==> src/rtl/seq_alu_if.sv <==
// Request/response bundle for seq_alu: operands and opcode in, registered result and flags out.
interface seq_alu_if #(
  parameter int WIDTH = 4
);
  logic             start;
  logic [WIDTH-1:0] a;
  logic [WIDTH-1:0] b;
  logic [2:0]       operation;
  logic [WIDTH-1:0] result;
  logic [WIDTH-1:0] result_hi;
  logic             carry;
  logic             overflow;
  logic             zero;
  logic             negative;
  logic             busy;
  logic             done;

  modport master (
    output start, a, b, operation,
    input  result, result_hi, carry, overflow, zero, negative, busy, done
  );

  modport slave (
    input  start, a, b, operation,
    output result, result_hi, carry, overflow, zero, negative, busy, done
  );
endinterface

==> src/rtl/seq_alu.sv <==
// Registered ALU with start/busy/done handshake; single-cycle logic/arith ops and a
// WIDTH-cycle shift-add unsigned multiplier producing a 2*WIDTH-bit product.
module seq_alu #(
  parameter int WIDTH = 4
) (
  input  logic      clk,
  input  logic      rst,
  seq_alu_if.slave  bus
);
  localparam int CW = $clog2(WIDTH);

  localparam logic [2:0] OP_AND  = 3'b000;
  localparam logic [2:0] OP_OR   = 3'b001;
  localparam logic [2:0] OP_ADD  = 3'b010;
  localparam logic [2:0] OP_SUB  = 3'b011;
  localparam logic [2:0] OP_XOR  = 3'b100;
  localparam logic [2:0] OP_SHL  = 3'b101;
  localparam logic [2:0] OP_SLTU = 3'b110;
  localparam logic [2:0] OP_MUL  = 3'b111;

  typedef enum logic {S_IDLE, S_MULT} state_e;

  state_e                 state_q, state_d;
  logic [2*WIDTH-1:0]     acc_q, acc_d;
  logic [2*WIDTH-1:0]     mcand_q, mcand_d;
  logic [WIDTH-1:0]       mplier_q, mplier_d;
  logic [CW-1:0]          cnt_q, cnt_d;
  logic [WIDTH-1:0]       result_q, result_d;
  logic [WIDTH-1:0]       result_hi_q, result_hi_d;
  logic                   carry_q, carry_d;
  logic                   overflow_q, overflow_d;
  logic                   zero_q, zero_d;
  logic                   negative_q, negative_d;
  logic                   busy_q, busy_d;
  logic                   done_q, done_d;

  logic                   accept;
  logic                   mul_last;
  logic [WIDTH:0]         sum;
  logic [WIDTH-1:0]       diff;
  logic                   lt;
  logic [WIDTH-1:0]       alu_res;
  logic                   alu_c;
  logic                   alu_v;
  logic [2*WIDTH-1:0]     prod;

  assign accept   = (state_q == S_IDLE) && bus.start;
  assign mul_last = (state_q == S_MULT) && (cnt_q == CW'(WIDTH-1));

  // State register
  always_ff @(posedge clk) begin
    if (rst) state_q <= S_IDLE;
    else     state_q <= state_d;
  end

  // Next-state logic
  always_comb begin
    state_d = state_q;
    case (state_q)
      S_IDLE: if (accept && bus.operation == OP_MUL) state_d = S_MULT;
      S_MULT: if (mul_last) state_d = S_IDLE;
      default: state_d = S_IDLE;
    endcase
  end

  // Single-cycle datapath works straight off the inputs sampled at the accept edge
  always_comb begin
    sum     = {1'b0, bus.a} + {1'b0, bus.b};
    diff    = bus.a - bus.b;
    lt      = bus.a < bus.b;
    alu_res = '0;
    alu_c   = 1'b0;
    alu_v   = 1'b0;
    case (bus.operation)
      OP_AND:  alu_res = bus.a & bus.b;
      OP_OR:   alu_res = bus.a | bus.b;
      OP_ADD: begin
        alu_res = sum[WIDTH-1:0];
        alu_c   = sum[WIDTH];
        alu_v   = (bus.a[WIDTH-1] == bus.b[WIDTH-1]) && (sum[WIDTH-1] != bus.a[WIDTH-1]);
      end
      OP_SUB: begin
        alu_res = diff;
        alu_c   = lt;
        alu_v   = (bus.a[WIDTH-1] != bus.b[WIDTH-1]) && (diff[WIDTH-1] != bus.a[WIDTH-1]);
      end
      OP_XOR:  alu_res = bus.a ^ bus.b;
      OP_SHL: begin
        alu_res = {bus.a[WIDTH-2:0], 1'b0};
        alu_c   = bus.a[WIDTH-1];
      end
      OP_SLTU: alu_res = {{(WIDTH-1){1'b0}}, lt};
      default: alu_res = '0;
    endcase
  end

  // Output / datapath next-state
  always_comb begin
    acc_d       = acc_q;
    mcand_d     = mcand_q;
    mplier_d    = mplier_q;
    cnt_d       = cnt_q;
    result_d    = result_q;
    result_hi_d = result_hi_q;
    carry_d     = carry_q;
    overflow_d  = overflow_q;
    zero_d      = zero_q;
    negative_d  = negative_q;
    done_d      = 1'b0;
    busy_d      = (state_d == S_MULT);
    prod        = acc_q + (mplier_q[0] ? mcand_q : '0);
    case (state_q)
      S_IDLE: begin
        if (accept) begin
          if (bus.operation == OP_MUL) begin
            acc_d    = '0;
            mcand_d  = {{WIDTH{1'b0}}, bus.a};
            mplier_d = bus.b;
            cnt_d    = '0;
          end else begin
            result_d    = alu_res;
            result_hi_d = '0;
            carry_d     = alu_c;
            overflow_d  = alu_v;
            zero_d      = (alu_res == '0);
            negative_d  = alu_res[WIDTH-1];
            done_d      = 1'b1;
          end
        end
      end
      S_MULT: begin
        acc_d    = prod;
        mcand_d  = mcand_q << 1;
        mplier_d = mplier_q >> 1;
        cnt_d    = cnt_q + CW'(1);
        // Visible outputs only move on the final bit, so they hold during MULT
        if (mul_last) begin
          result_d    = prod[WIDTH-1:0];
          result_hi_d = prod[2*WIDTH-1:WIDTH];
          carry_d     = |prod[2*WIDTH-1:WIDTH];
          overflow_d  = 1'b0;
          zero_d      = (prod == '0);
          negative_d  = prod[WIDTH-1];
          done_d      = 1'b1;
        end
      end
      default: ;
    endcase
  end

  always_ff @(posedge clk) begin
    if (rst) begin
      acc_q       <= '0;
      mcand_q     <= '0;
      mplier_q    <= '0;
      cnt_q       <= '0;
      result_q    <= '0;
      result_hi_q <= '0;
      carry_q     <= 1'b0;
      overflow_q  <= 1'b0;
      zero_q      <= 1'b0;
      negative_q  <= 1'b0;
      busy_q      <= 1'b0;
      done_q      <= 1'b0;
    end else begin
      acc_q       <= acc_d;
      mcand_q     <= mcand_d;
      mplier_q    <= mplier_d;
      cnt_q       <= cnt_d;
      result_q    <= result_d;
      result_hi_q <= result_hi_d;
      carry_q     <= carry_d;
      overflow_q  <= overflow_d;
      zero_q      <= zero_d;
      negative_q  <= negative_d;
      busy_q      <= busy_d;
      done_q      <= done_d;
    end
  end

  assign bus.result    = result_q;
  assign bus.result_hi = result_hi_q;
  assign bus.carry     = carry_q;
  assign bus.overflow  = overflow_q;
  assign bus.zero      = zero_q;
  assign bus.negative  = negative_q;
  assign bus.busy      = busy_q;
  assign bus.done      = done_q;
endmodule

==> src/flat_wrapper.sv <==
// flat-port wrapper written by rule: the top's interface ports become plain ports
module seq_alu_flat 
#(
  parameter int WIDTH = 4
)
  (clk, rst, bus_start, bus_a, bus_b, bus_operation, bus_result, bus_result_hi, bus_carry, bus_overflow, bus_zero, bus_negative, bus_busy, bus_done);
  seq_alu_if #(.WIDTH(WIDTH)) bus_i ();
  input  logic clk;
  input  logic rst;
  input wire logic [$bits(bus_i.start)-1:0] bus_start;
  input wire logic [$bits(bus_i.a)-1:0] bus_a;
  input wire logic [$bits(bus_i.b)-1:0] bus_b;
  input wire logic [$bits(bus_i.operation)-1:0] bus_operation;
  output wire logic [$bits(bus_i.result)-1:0] bus_result;
  output wire logic [$bits(bus_i.result_hi)-1:0] bus_result_hi;
  output wire logic [$bits(bus_i.carry)-1:0] bus_carry;
  output wire logic [$bits(bus_i.overflow)-1:0] bus_overflow;
  output wire logic [$bits(bus_i.zero)-1:0] bus_zero;
  output wire logic [$bits(bus_i.negative)-1:0] bus_negative;
  output wire logic [$bits(bus_i.busy)-1:0] bus_busy;
  output wire logic [$bits(bus_i.done)-1:0] bus_done;
  assign bus_i.start = bus_start;
  assign bus_i.a = bus_a;
  assign bus_i.b = bus_b;
  assign bus_i.operation = bus_operation;
  assign bus_result = bus_i.result;
  assign bus_result_hi = bus_i.result_hi;
  assign bus_carry = bus_i.carry;
  assign bus_overflow = bus_i.overflow;
  assign bus_zero = bus_i.zero;
  assign bus_negative = bus_i.negative;
  assign bus_busy = bus_i.busy;
  assign bus_done = bus_i.done;
  seq_alu #(.WIDTH(WIDTH)) u_core (.clk(clk), .rst(rst), .bus(bus_i));
endmodule
==> config.mk <==
export PLATFORM = asap7
export DESIGN_NAME = seq_alu_flat
export DESIGN_NICKNAME = d
export VERILOG_FILES = /design/src/rtl/seq_alu_if.sv /design/src/rtl/seq_alu.sv /design/src/flat_wrapper.sv
export SDC_FILE = /design/constraint.sdc
export NUM_CORES = 1
export LEC_CHECK = 0
export BUFFER_PORTS_ARGS = -buffer_cell BUFx2_ASAP7_75t_R
export CAP_MARGIN = 20
export CELL_PAD_IN_SITES_DETAIL_PLACEMENT = 0
export CELL_PAD_IN_SITES_GLOBAL_PLACEMENT = 2
export CORE_ASPECT_RATIO = 0.8
export CORE_UTILIZATION = 30
export CORNER = BC
export CTS_BUF_LIST = BUFx8_ASAP7_75t_R
export DETAILED_ROUTE_END_ITERATION = 6
export GPL_TIMING_DRIVEN = 0
export PLACE_DENSITY_LB_ADDON = 0.1
export SLEW_MARGIN = 20
export SYNTH_ARGS = -nofsm -noshare
export SYNTH_HDL_FRONTEND = slang
export SYNTH_SLANG_ARGS = --single-unit
==> constraint.sdc <==
# times in ps, capacitances in fF
create_clock -name clk -period 310 [get_ports clk]
set_clock_uncertainty 15 [all_clocks]
set_input_delay 93 -clock clk [delete_from_list [all_inputs] [get_ports clk]]
set_output_delay 93 -clock clk [all_outputs]
set_load 5 [all_outputs]
==> impl_metrics.yaml, run 1 <==
finish:
  multi_input_area_sq_um: 26.84
  diodes: 0
  drive_gt1_share_pct: 41.84
  final_area_sq_um: 46.54
  finalNetCount: 398
  final_common_cell: "INVx1"
  nFillCells: 686
  seq_area_sq_um: 10.22
  final_cell_mix: "43 x INVx1, 41 x BUFx2, 34 x DFFHQNx1"
  final_util_pct: 34.85
  area_growth_pct: 13.23
  finalNonFillerCells: 456
worst_setup_path:
  arrival_ps: 317
  crit_fanout: 5
  crit_type: "primary input to flip-flop"
  critPathLaunch: "bus_a[0]"
  end_kind: "flip-flop"
  required_ps: 325
  reg2reg_from: "u_core.mplier_q[0]"
  crit_path_start_kind: "primary input"
  reg2reg_depth: 11
  r2r_slack_ps: 9
  cp-endpoint: "u_core.bus.zero"
  reg2reg_to: "u_core.bus.zero"
power:
  ir_drop_mv: 2.459
  power.leakage_uw: 0.03183
  p_per_area_nw_per_um2: 9207
worst_hold_path:
  worstHoldPathCells: 1
  min_path_type: "flip-flop to flip-flop"
  hold_start: "u_core.mplier_q[3]"
floorplan:
  start_util_pct: 30.78
  rows: 38
  coreArea_sq_um: 133.5
  die_x_microns: 15.09
  fp.dieH_microns: 12.47
  die_area_sq_um: 188.1
  io_pins: 28
global_route:
  grt_max_degree: 12
  grt_util_all_layers_pct: 6.492
  grt_overflow: 0
  grt_pass1_vias: 2776
  grt_pass1_wl_mm: 1.498
route:
  drt-m2-wl_microns: 489
  firstDrtPassIters: 3
  ant_nets: 0
  wl_m3_microns: 398
  post_drt_wl_per_cell_microns: 2.127
  wl_m4_microns: 66
  vias: 3100
  drcViolationCount: 0
  vias_per_cell: 6.798
  drt-initial-drc-count: 66
  wirelength_microns: 970
sta:
  fin_crit_ps: 302.2
  final_hold_viol_count: 0
  max_freq_mhz: 3309
  drv_slew: 0
  rsz0062_at_grt: "no"
  slew_headroom_pct: 80.01
  setup_tns_ps: 0
  fin_crit_sh_pct: 97.47
  finalSetupViolations: 0
  worst_slack_ps: 7.832
  worst_pin_slew_ps: 63.98
cts:
  clkLatencyLatePin_ps: 37
  hold_buffers: 0
  cts_tree: "built"
  clkTransAtPathRegs_ps: 12
  cts-htree-levels: 2
  cts_buffers: 5
  clockBufferDepth: 2
  root_buffer: "BUFx8"
  cts_sinks: 35
logic_synthesis:
  synth_seq_cells: 35
  postSynthAreaPerCell_sq_um: 0.1195
  synth_warnings: 1
  async_reset_ff_share_pct: 0
  syn_inst: 344
  syn_nets: 363
  synth_flop_cell: "DFFHQNx1"
  yosysSeqAreaShare_pct: 24.83
  synth_cell_types: 39
  syn-cell-area_sq_um: 41.10
placement:
  place_hpwl_microns: 751.6
  placedCellCount: 445
  place_area_sq_um: 45.14
  gp_congestion: 0.5455
  io_buffer_count: 25
  dp_slack_ps: -35.82
run:
  cap_violations: 0
outcome:
  status: "complete, no violations"
synth_stat cells, types with 2 or more instances:
| library cell | n | share of area, % |
|---|---|---|
| AND2x2 | 16 | 3.4 |
| AND3x1 | 14 | 3.0 |
| AND4x1 | 4 | 0.99 |
| AND5x1 | 5 | 1.4 |
| AO21x1 | 15 | 3.2 |
| AO221x1 | 3 | 1.1 |
| AO32x1 | 4 | 1.1 |
| AOI211x1 | 6 | 2.6 |
| AOI21x1 | 10 | 2.8 |
| BUFx2 | 17 | 3.0 |
| BUFx3 | 4 | 0.85 |
| BUFx4f | 2 | 0.57 |
| DFFHQNx1 | 35 | 25 |
| FAx1 | 5 | 2.5 |
| INVx1 | 43 | 4.6 |
| MAJx2 | 4 | 1.3 |
| NAND2x1 | 12 | 2.6 |
| NOR2x1 | 18 | 3.8 |
| OA211x2 | 12 | 3.4 |
| OA21x2 | 25 | 6.2 |
| OAI21x1 | 9 | 2.6 |
| OAI22x1 | 8 | 2.8 |
| OR2x2 | 15 | 3.2 |
| OR3x1 | 22 | 4.7 |
| OR4x1 | 5 | 1.2 |
| XNOR2x2 | 16 | 6.2 |
| XOR2x2 | 3 | 1.2 |
worst min path at each step:
stage	end	slack, ps
2_1_floorplan	u_core.mplier_q[2]	23
3_3_place_gp	u_core.mplier_q[1]	24
3_5_place_dp	u_core.mplier_q[2]	24
4_1_cts	u_core.mplier_q[2]	24
5_1_grt	u_core.mplier_q[2]	25
6_report	u_core.mplier_q[2]	24
cells by family (layout without fill, tap and decap cells):
family          count (synthesis)  after routing  share of synthesized area (%)
simple gates                  116            116                          26.39
compound gates                 96             96                          27.31
fa+ha+maj                       9              9                          3.760
xor+xnor                       20             20                          7.840
buf+inv                        68            104                          9.862
flops                          35             35                          24.83
flip-flops by register name (all words and copies together) (netlist names):
| name | count |
|---|---|
| u_core.acc_q | 8 |
| u_core.mcand_q | 8 |
| u_core.bus.result_hi | 4 |
| u_core.mplier_q | 4 |
| u_core.bus.result | 3 |
| u_core.cnt_q | 2 |
| u_core.bus.carry | 1 |
| u_core.bus.done | 1 |
| u_core.bus.negative | 1 |
| u_core.bus.overflow | 1 |
| u_core.bus.zero | 1 |
| u_core.state_q | 1 |
worst max-delay path, stage by stage:
cell    delay (ps)
BUFx2           15
AND2x2          23
FAx1            19
FAx1            57
AND3x1          18
OA21x2          17
OR4x1           32
NOR2x1           9
AO32x1          18
OR2x2           14
layout make-up:
cell class	instances	area share, %
Multi-Input combinational cell	241	57.68
Sequential cell	35	21.96
Buffer	25	4.762
Tap cell	76	4.762
Timing Repair Buffer	28	4.480
Inverter	43	4.073
Clock buffer	5	1.880
Clock inverter	3	0.4073
report_power, final:
| group | internal (uW) | switching (uW) | leakage (uW) |
|---|---|---|---|
| Clock | 76.7 | 67.2 | 0.000875 |
| Combinational | 46.2 | 56.5 | 0.0252 |
| Sequential | 178 | 3.89 | 0.00579 |
metal layers:
metal  global-route usage (%)  share of wire (%)  up-vias
M5                      1.109                1.5        0
M6                          0                  0        0
M4                      2.224                6.8       21
M2                      17.30                 50     1711
M1                          -                  -     1242
M3                      11.07                 41      126
M7                          0                  0        -
repair_timing:
| action | 4_1_cts | 5_1_grt |
|---|---|---|
| setup endpoints to repair | 3 | 2 |
| setup buffers | 2 | 1 |
| resized for setup | 2 | 2 |
| pin swaps | 1 | 2 |
per-stage QoR:
stage | total power, uW | hold WS, ps
2_1_floorplan | 268.8 | 23.14
3_3_place_gp | 289.0 | 23.90
3_5_place_dp | 288.8 | 24.19
4_1_cts | 430.0 | 24.47
5_1_grt | 441.5 | 25.26
6_report | 428.5 | 23.93
(Power assumes the default switching activity.)
==> run 2: changes to the inputs <==
--- a/config.mk
+++ b/config.mk
@@ -10,7 +10,7 @@
 export CELL_PAD_IN_SITES_DETAIL_PLACEMENT = 0
 export CELL_PAD_IN_SITES_GLOBAL_PLACEMENT = 2
 export CORE_ASPECT_RATIO = 0.8
-export CORE_UTILIZATION = 30
+export CORE_UTILIZATION = 36
 export CORNER = BC
 export CTS_BUF_LIST = BUFx8_ASAP7_75t_R
 export DETAILED_ROUTE_END_ITERATION = 6
==> run 2 against run 1 <==
Compared with the run above: global-route usage grew 0.65 points; clock-buffer cell count is the same; combinational power is essentially flat; clock power is essentially flat; cell count shrank 1.5%; non-clock buffer count shrank 1; design area shrank 0.56%; sequential share of layout area grew 0.12 points; highest routed layer unchanged.
==> impl_metrics.yaml, run 2 (synthesis gave the netlist of run 1 again) <==
outcome:
  status: "complete, no violations"
floorplan:
  rows: 35
  coreArea_sq_um: 112.3
  die_area_sq_um: 161.2
  die_x_microns: 13.95
  start_util_pct: 36.61
  io_pins: 28
  fp.dieH_microns: 11.56
cts:
  root_buffer: "BUFx8"
  cts-htree-levels: 2
  hold_buffers: 0
  cts_buffers: 5
  cts_sinks: 35
  clkLatencyLatePin_ps: 36
  clockBufferDepth: 2
  clkTransAtPathRegs_ps: 11
  cts_tree: "built"
global_route:
  grt_pass1_vias: 2765
  grt_util_all_layers_pct: 7.139
  grt_overflow: 0
  grt_max_degree: 12
  grt_pass1_wl_mm: 1.463
power:
  power.leakage_uw: 0.03169
  p_per_area_nw_per_um2: 9217
  ir_drop_mv: 2.323
  total_power_uw: 426.6
route:
  wirelength_microns: 925
  drcViolationCount: 0
  post_drt_wl_per_cell_microns: 2.060
  vias_per_cell: 6.976
  drt-initial-drc-count: 71
  firstDrtPassIters: 3
  ant_nets: 0
  vias: 3132
placement:
  place_area_sq_um: 44.96
  gp_congestion: 0.5446
  place_hpwl_microns: 731.7
  placedCellCount: 439
  io_buffer_count: 25
sta:
  finalSetupViolations: 0
  worst_pin_slew_ps: 63.59
  fin_crit_sh_pct: 97.18
  drv_slew: 0
  setup_tns_ps: 0
  fin_crit_ps: 301.3
  slew_headroom_pct: 80.13
  final_hold_viol_count: 0
  max_freq_mhz: 3319
  rsz0062_at_grt: "no"
finish:
  final_common_cell: "INVx1"
  final_area_sq_um: 46.28
  nFillCells: 586
  diodes: 0
  finalNetCount: 397
  largestRegisters: "u_core.acc_q: 8 flops, u_core.mcand_q: 8 flops"
  drive_gt1_share_pct: 41.69
  area_growth_pct: 12.59
  final_cell_mix: "43 x INVx1, 41 x BUFx2, 34 x DFFHQNx1"
  finalNonFillerCells: 449
worst_setup_path:
  path_cells: "BUFx2, AND2x2, FAx1, FAx1, AND3x1, OA21x2, OR4x1, NOR2x1, AO32x1, OR2x2"
  crit_path_max_incr_delay_ps: 57
  cp_common_cell: "FAx1"
  end_kind: "flip-flop"
  cpLargestDelayFamily: "simple AND/OR/NAND/NOR gates"
  required_ps: 324
  arrival_ps: 316
  crit_type: "primary input to flip-flop"
  crit_path_start_kind: "primary input"
  crit_buf_inv: 1
  crit_fanout: 5
  crit_slowest_cell: "FAx1"
worst_hold_path:
  min_path_type: "flip-flop to flip-flop"
run:
  cap_violations: 0
run 2: changes by cell type in the layout (fill, tap and decap cells not counted):
cell   delta
BUFx3     -1
run 2: cell type report:
cell class / instances / area, sq um / area share [%]
clock inverters: 3 / 0.1895 / 0.4096
multi-input cells: 241 / 26.84 / 58.00
inverters: 43 / 1.895 / 4.096
plain buffers: 25 / 2.216 / 4.789
flip-flops and latches: 35 / 10.22 / 22.09
well taps: 70 / 2.041 / 4.411
clock buffers: 5 / 0.8748 / 1.890
repair buffers: 27 / 1.997 / 4.316
run 2: worst paths after layout:
check | from | to | slack (ps) | cells after the start
setup reg to reg | u_core.mplier_q[0] | u_core.bus.zero | 10 | 11
hold / removal | u_core.mplier_q[3] | u_core.mplier_q[2] | 24 | 1
hold reg to reg | u_core.mplier_q[3] | u_core.mplier_q[2] | 24 | 1
setup / recovery | bus_a[0] | u_core.bus.zero | 9 | 10
run 2: metrics by stage:
step	utilization [%]	hold WS [ps]	setup WS (ps)
finish	41.22	24.44	8.742
global route	41.22	25.64	0.009076
CTS	41.10	24.80	1.981
detailed placement	40.05	24.46	-34.10
global placement	40.05	23.91	-35.41
floorplan	-	23.14	3.481
run 2: per-layer routing:
| metal | GRT usage [%] | wire length [microns] | vias up |
|---|---|---|---|
| M7 | 0 | 0 | - |
| M6 | 0 | 0 | 0 |
| M5 | 1.365 | 16 | 0 |
| M4 | 2.018 | 66 | 18 |
| M3 | 11.79 | 384 | 141 |
| M2 | 19.83 | 458 | 1732 |
| M1 | - | - | 1241 |
run 2: worst register-to-register path: stages, from the launching register on:
cell and delay, ps:
DFFHQNx1 41, BUFx6f 20, BUFx10 20, NOR2x1 12, FAx1 28, AO21x1 23
AO221x1 26, AO32x1 24, OA21x2 14, XNOR2x2 26, AND5x1 31, OR2x2 15
run 2: report_power, final:
| part | total, uW | internal, uW | switching [uW] |
|---|---|---|---|
| combinational | 102 | 45.9 | 55.8 |
| sequential | 182 | 178 | 3.87 |
| clock | 143 | 76.8 | 66.2 |
| total | 427 | 301 | 126 |
run 2: timing repair:
item,4_1_cts,5_1_grt
pin swaps,1,1
setup endpoints to repair,3,2
resized for setup,2,2
setup buffers,1,1
==> run 3: changes to the inputs <==
--- a/config.mk
+++ b/config.mk
@@ -5,6 +5,7 @@
 export SDC_FILE = /design/constraint.sdc
 export NUM_CORES = 1
 export LEC_CHECK = 0
+export ABC_AREA = 1
 export BUFFER_PORTS_ARGS = -buffer_cell BUFx2_ASAP7_75t_R
 export CAP_MARGIN = 20
 export CELL_PAD_IN_SITES_DETAIL_PLACEMENT = 0
==> constraint.sdc (replaced) <==
# times in ps, capacitances in fF
create_clock -name clk -period 310 [get_ports clk]
set_clock_uncertainty 15 [all_clocks]
set_input_delay 15.5 -clock clk [delete_from_list [all_inputs] [get_ports clk]]
set_output_delay 15.5 -clock clk [all_outputs]
set_load 5 [all_outputs]
==> run 3 against run 2 <==
Compared with the run above: critical path depth increased by 2; non-clock buffer count decreased by 2; total power increased by 4.0%; combinational power decreased by 5%; routed wire length decreased by 13%; hold slack got worse by 24 ps; cell count decreased by 2.9%; highest routed layer unchanged; area after synthesis decreased by 6.2%; global-route usage decreased by 0.24 points; clock power increased by 14%; synthesized cell count decreased by 4.9%.
==> impl_metrics.yaml, run 3 <==
sta:
  max_freq_mhz: 3723
  finalSetupViolations: 0
  setup_tns_ps: 0
  fin_crit_sh_pct: 86.63
  fin_crit_ps: 268.6
  final_hold_viol_count: 0
  slew_headroom_pct: 78.95
  rsz0062_at_grt: "no"
  drv_slew: 0
  worst_pin_slew_ps: 67.36
global_route:
  grt_pass1_vias: 2544
  grt_max_degree: 13
  grt_util_all_layers_pct: 6.896
  grt_overflow: 0
  grt_pass1_wl_mm: 1.293
finish:
  finalNetCount: 388
  area_growth_pct: 14.82
  final_common_cell: "INVx1"
  final_cell_mix: "49 x INVx1, 47 x BUFx2, 35 x DFFHQNx1"
  final_util_pct: 43.21
  nFillCells: 581
  drive_gt1_share_pct: 33.24
  largestRegisters: "u_core.acc_q: 8 flops, u_core.mcand_q: 8 flops"
  diodes: 0
worst_setup_path:
  crit_path_start_kind: "flip-flop"
  arrival_ps: 280
  end_kind: "flip-flop"
  required_ps: 321
  crit_fanout: 10
  crit_path_max_incr_delay_ps: 52
  crit_buf_inv: 2
  crit_type: "flip-flop to flip-flop"
  crit_slowest_cell: "DFFHQNx1"
  path_cells: "BUFx12f, NOR3x1, FAx1, INVx1, NAND3x1, OAI21x1, AOI21x1, XOR2x2, NOR2x2, NAND2x1, OAI21x1, AOI21x1"
  cpLargestDelayFamily: "simple AND/OR/NAND/NOR gates"
  r2r_slack_ps: 41
route:
  drcViolationCount: 0
  vias_per_cell: 6.177
  firstDrtPassIters: 3
  drt-initial-drc-count: 24
  post_drt_wl_per_cell_microns: 1.839
  wirelength_microns: 802
  ant_nets: 0
  vias: 2693
cts:
  postCtsSetupBuffers: 0
  cts-htree-levels: 2
  cts_tree: "built"
  cts_buffers: 5
  post_cts_resized: 0
  clkLatencyLatePin_ps: 37
  cts_sinks: 35
  root_buffer: "BUFx8"
  clkTransAtPathRegs_ps: 13
  clockBufferDepth: 2
floorplan:
  fp.dieH_microns: 11.26
  io_pins: 28
  start_util_pct: 37.63
  die_x_microns: 13.57
  coreArea_sq_um: 102.5
  die_area_sq_um: 152.8
  rows: 33
logic_synthesis:
  synth-adder-area-share_pct: 3.327
  yosysSeqAreaShare_pct: 26.47
  synth.largest_area_cell: "DFFHQNx1"
  syn_nets: 346
  post-synth-top-count-cell: "INVx1"
  synth_warnings: 1
  synth_comb_area_leader: "compound AO/OA/AOI/OAI gates"
  synth_flop_cell: "DFFHQNx1"
  synth_cell_types: 35
  syn-cell-area_sq_um: 38.56
  synth_seq_cells: 35
  synth-compound-area-share_pct: 27.49
  synthXorXnorAreaFrac_pct: 5.898
  postSynthAreaPerCell_sq_um: 0.1179
  synth.area.top_cells: "DFFHQNx1 26%, AOI21x1 7.9%, NAND2x1 7.0%, NOR2x1 5.9%, INVx1 5.6%"
  synth_top_area_share_pct: 26.47
  syn_inst: 327
  synth_commonest_cells: "49 x INVx1, 35 x DFFHQNx1, 31 x NAND2x1"
  async_reset_ff_share_pct: 0
  synthSimpleGateAreaFrac_pct: 27.37
placement:
  place_hpwl_microns: 640.3
  io_buffer_count: 25
  gp_congestion: 0.5379
power:
  ir_drop_mv: 3.848
  power.leakage_uw: 0.02830
  p_per_area_nw_per_um2: 10020
outcome:
  status: "complete, no violations"
worst_hold_path:
  min_path_type: "primary input to flip-flop"
run:
  cap_violations: 0
-- run 3: changes by cell type after synthesis, moves of 6 or more --
cell	delta
AOI211x1	-6
OA21x2	-12
NAND2x1	+19
NOR2x1	+8
INVx1	+6
AO21x1	+9
OA211x2	-8
AND2x2	+6
OR2x2	-14
XOR2x2	+8
AOI21x1	+16
XNOR2x2	-15
OR3x1	-21
-- run 3: per-layer routing --
metal  global-route usage [%]  wire length (microns)
M4                      2.408                     52
M3                      11.13                    316
M5                      1.262                     14
M7                          0                      0
M6                          0                      0
M2                      19.06                    418
-- run 3: repair_timing --
action | 4_1_cts | 5_1_grt
hold buffers | 10 | 0
setup endpoints to repair | 0 | 0
hold endpoints to repair | 7 | 0
-- run 3: path summary, 6_finish.rpt --
check / start / to / cells after the start
max: u_core.mplier_q[0] / u_core.bus.carry / 12
min: bus_a[3] / u_core.mcand_q[3] / 4
max reg2reg: u_core.mplier_q[0] / u_core.bus.carry / 12
min reg2reg: u_core.bus.result[1] / u_core.bus.result[1] / 1
-- run 3: cell type report --
type	count	area, sq um	area share, %
Buffer	15	1.371	3.095
Clock buffer	6	1.050	2.371
Clock inverter	2	0.1895	0.4281
Inverter	51	2.274	5.137
Multi-Input combinational cell	226	24.71	55.81
Sequential cell	35	10.21	23.05
Tap cell	66	1.925	4.346
Timing Repair Buffer	35	2.552	5.762
-- run 3: cell families (layout without fill, tap and decap cells) --
family | after synthesis | after routing
DFF | 35 | 35
adders and majority gates | 7 | 7
and+or+nand+nor | 111 | 111
AOI/OAI and AO/OA | 94 | 94
buffers and inverters | 66 | 109
xor gates and xnor gates | 14 | 14
-- run 3: tightest hold or removal path: cells and delay by family --
family	cells	cell delay [ps]
AND/OR/NAND/NOR	1	10
AO/OA/AOI/OAI	2	20
buffers and inverters	1	17
-- run 3: power breakdown --
part           total, uW  switching, uW  internal, uW  leakage (uW)
combinational       96.8           57.2          39.5        0.0215
sequential           184           5.59           178       0.00574
clock                163           70.9          92.0       0.00106
-- run 3: metrics by stage --
stage | std cells | instance area [sq um] | power [uW] | hold WS [ps] | setup slack [ps]
floorplan | 327 | 38.56 | 263.8 | 14.40 | 58.17
global placement | 418 | 42.31 | 284.0 | 28.11 | 39.52
detailed placement | 418 | 42.31 | 283.8 | 27.79 | 40.33
CTS | 436 | 44.28 | 446.8 | 0.1099 | 40.45
global route | 436 | 44.28 | 456.3 | 0.4765 | 31.22
finish | 436 | 44.28 | 443.7 | 0.6851 | 41.43
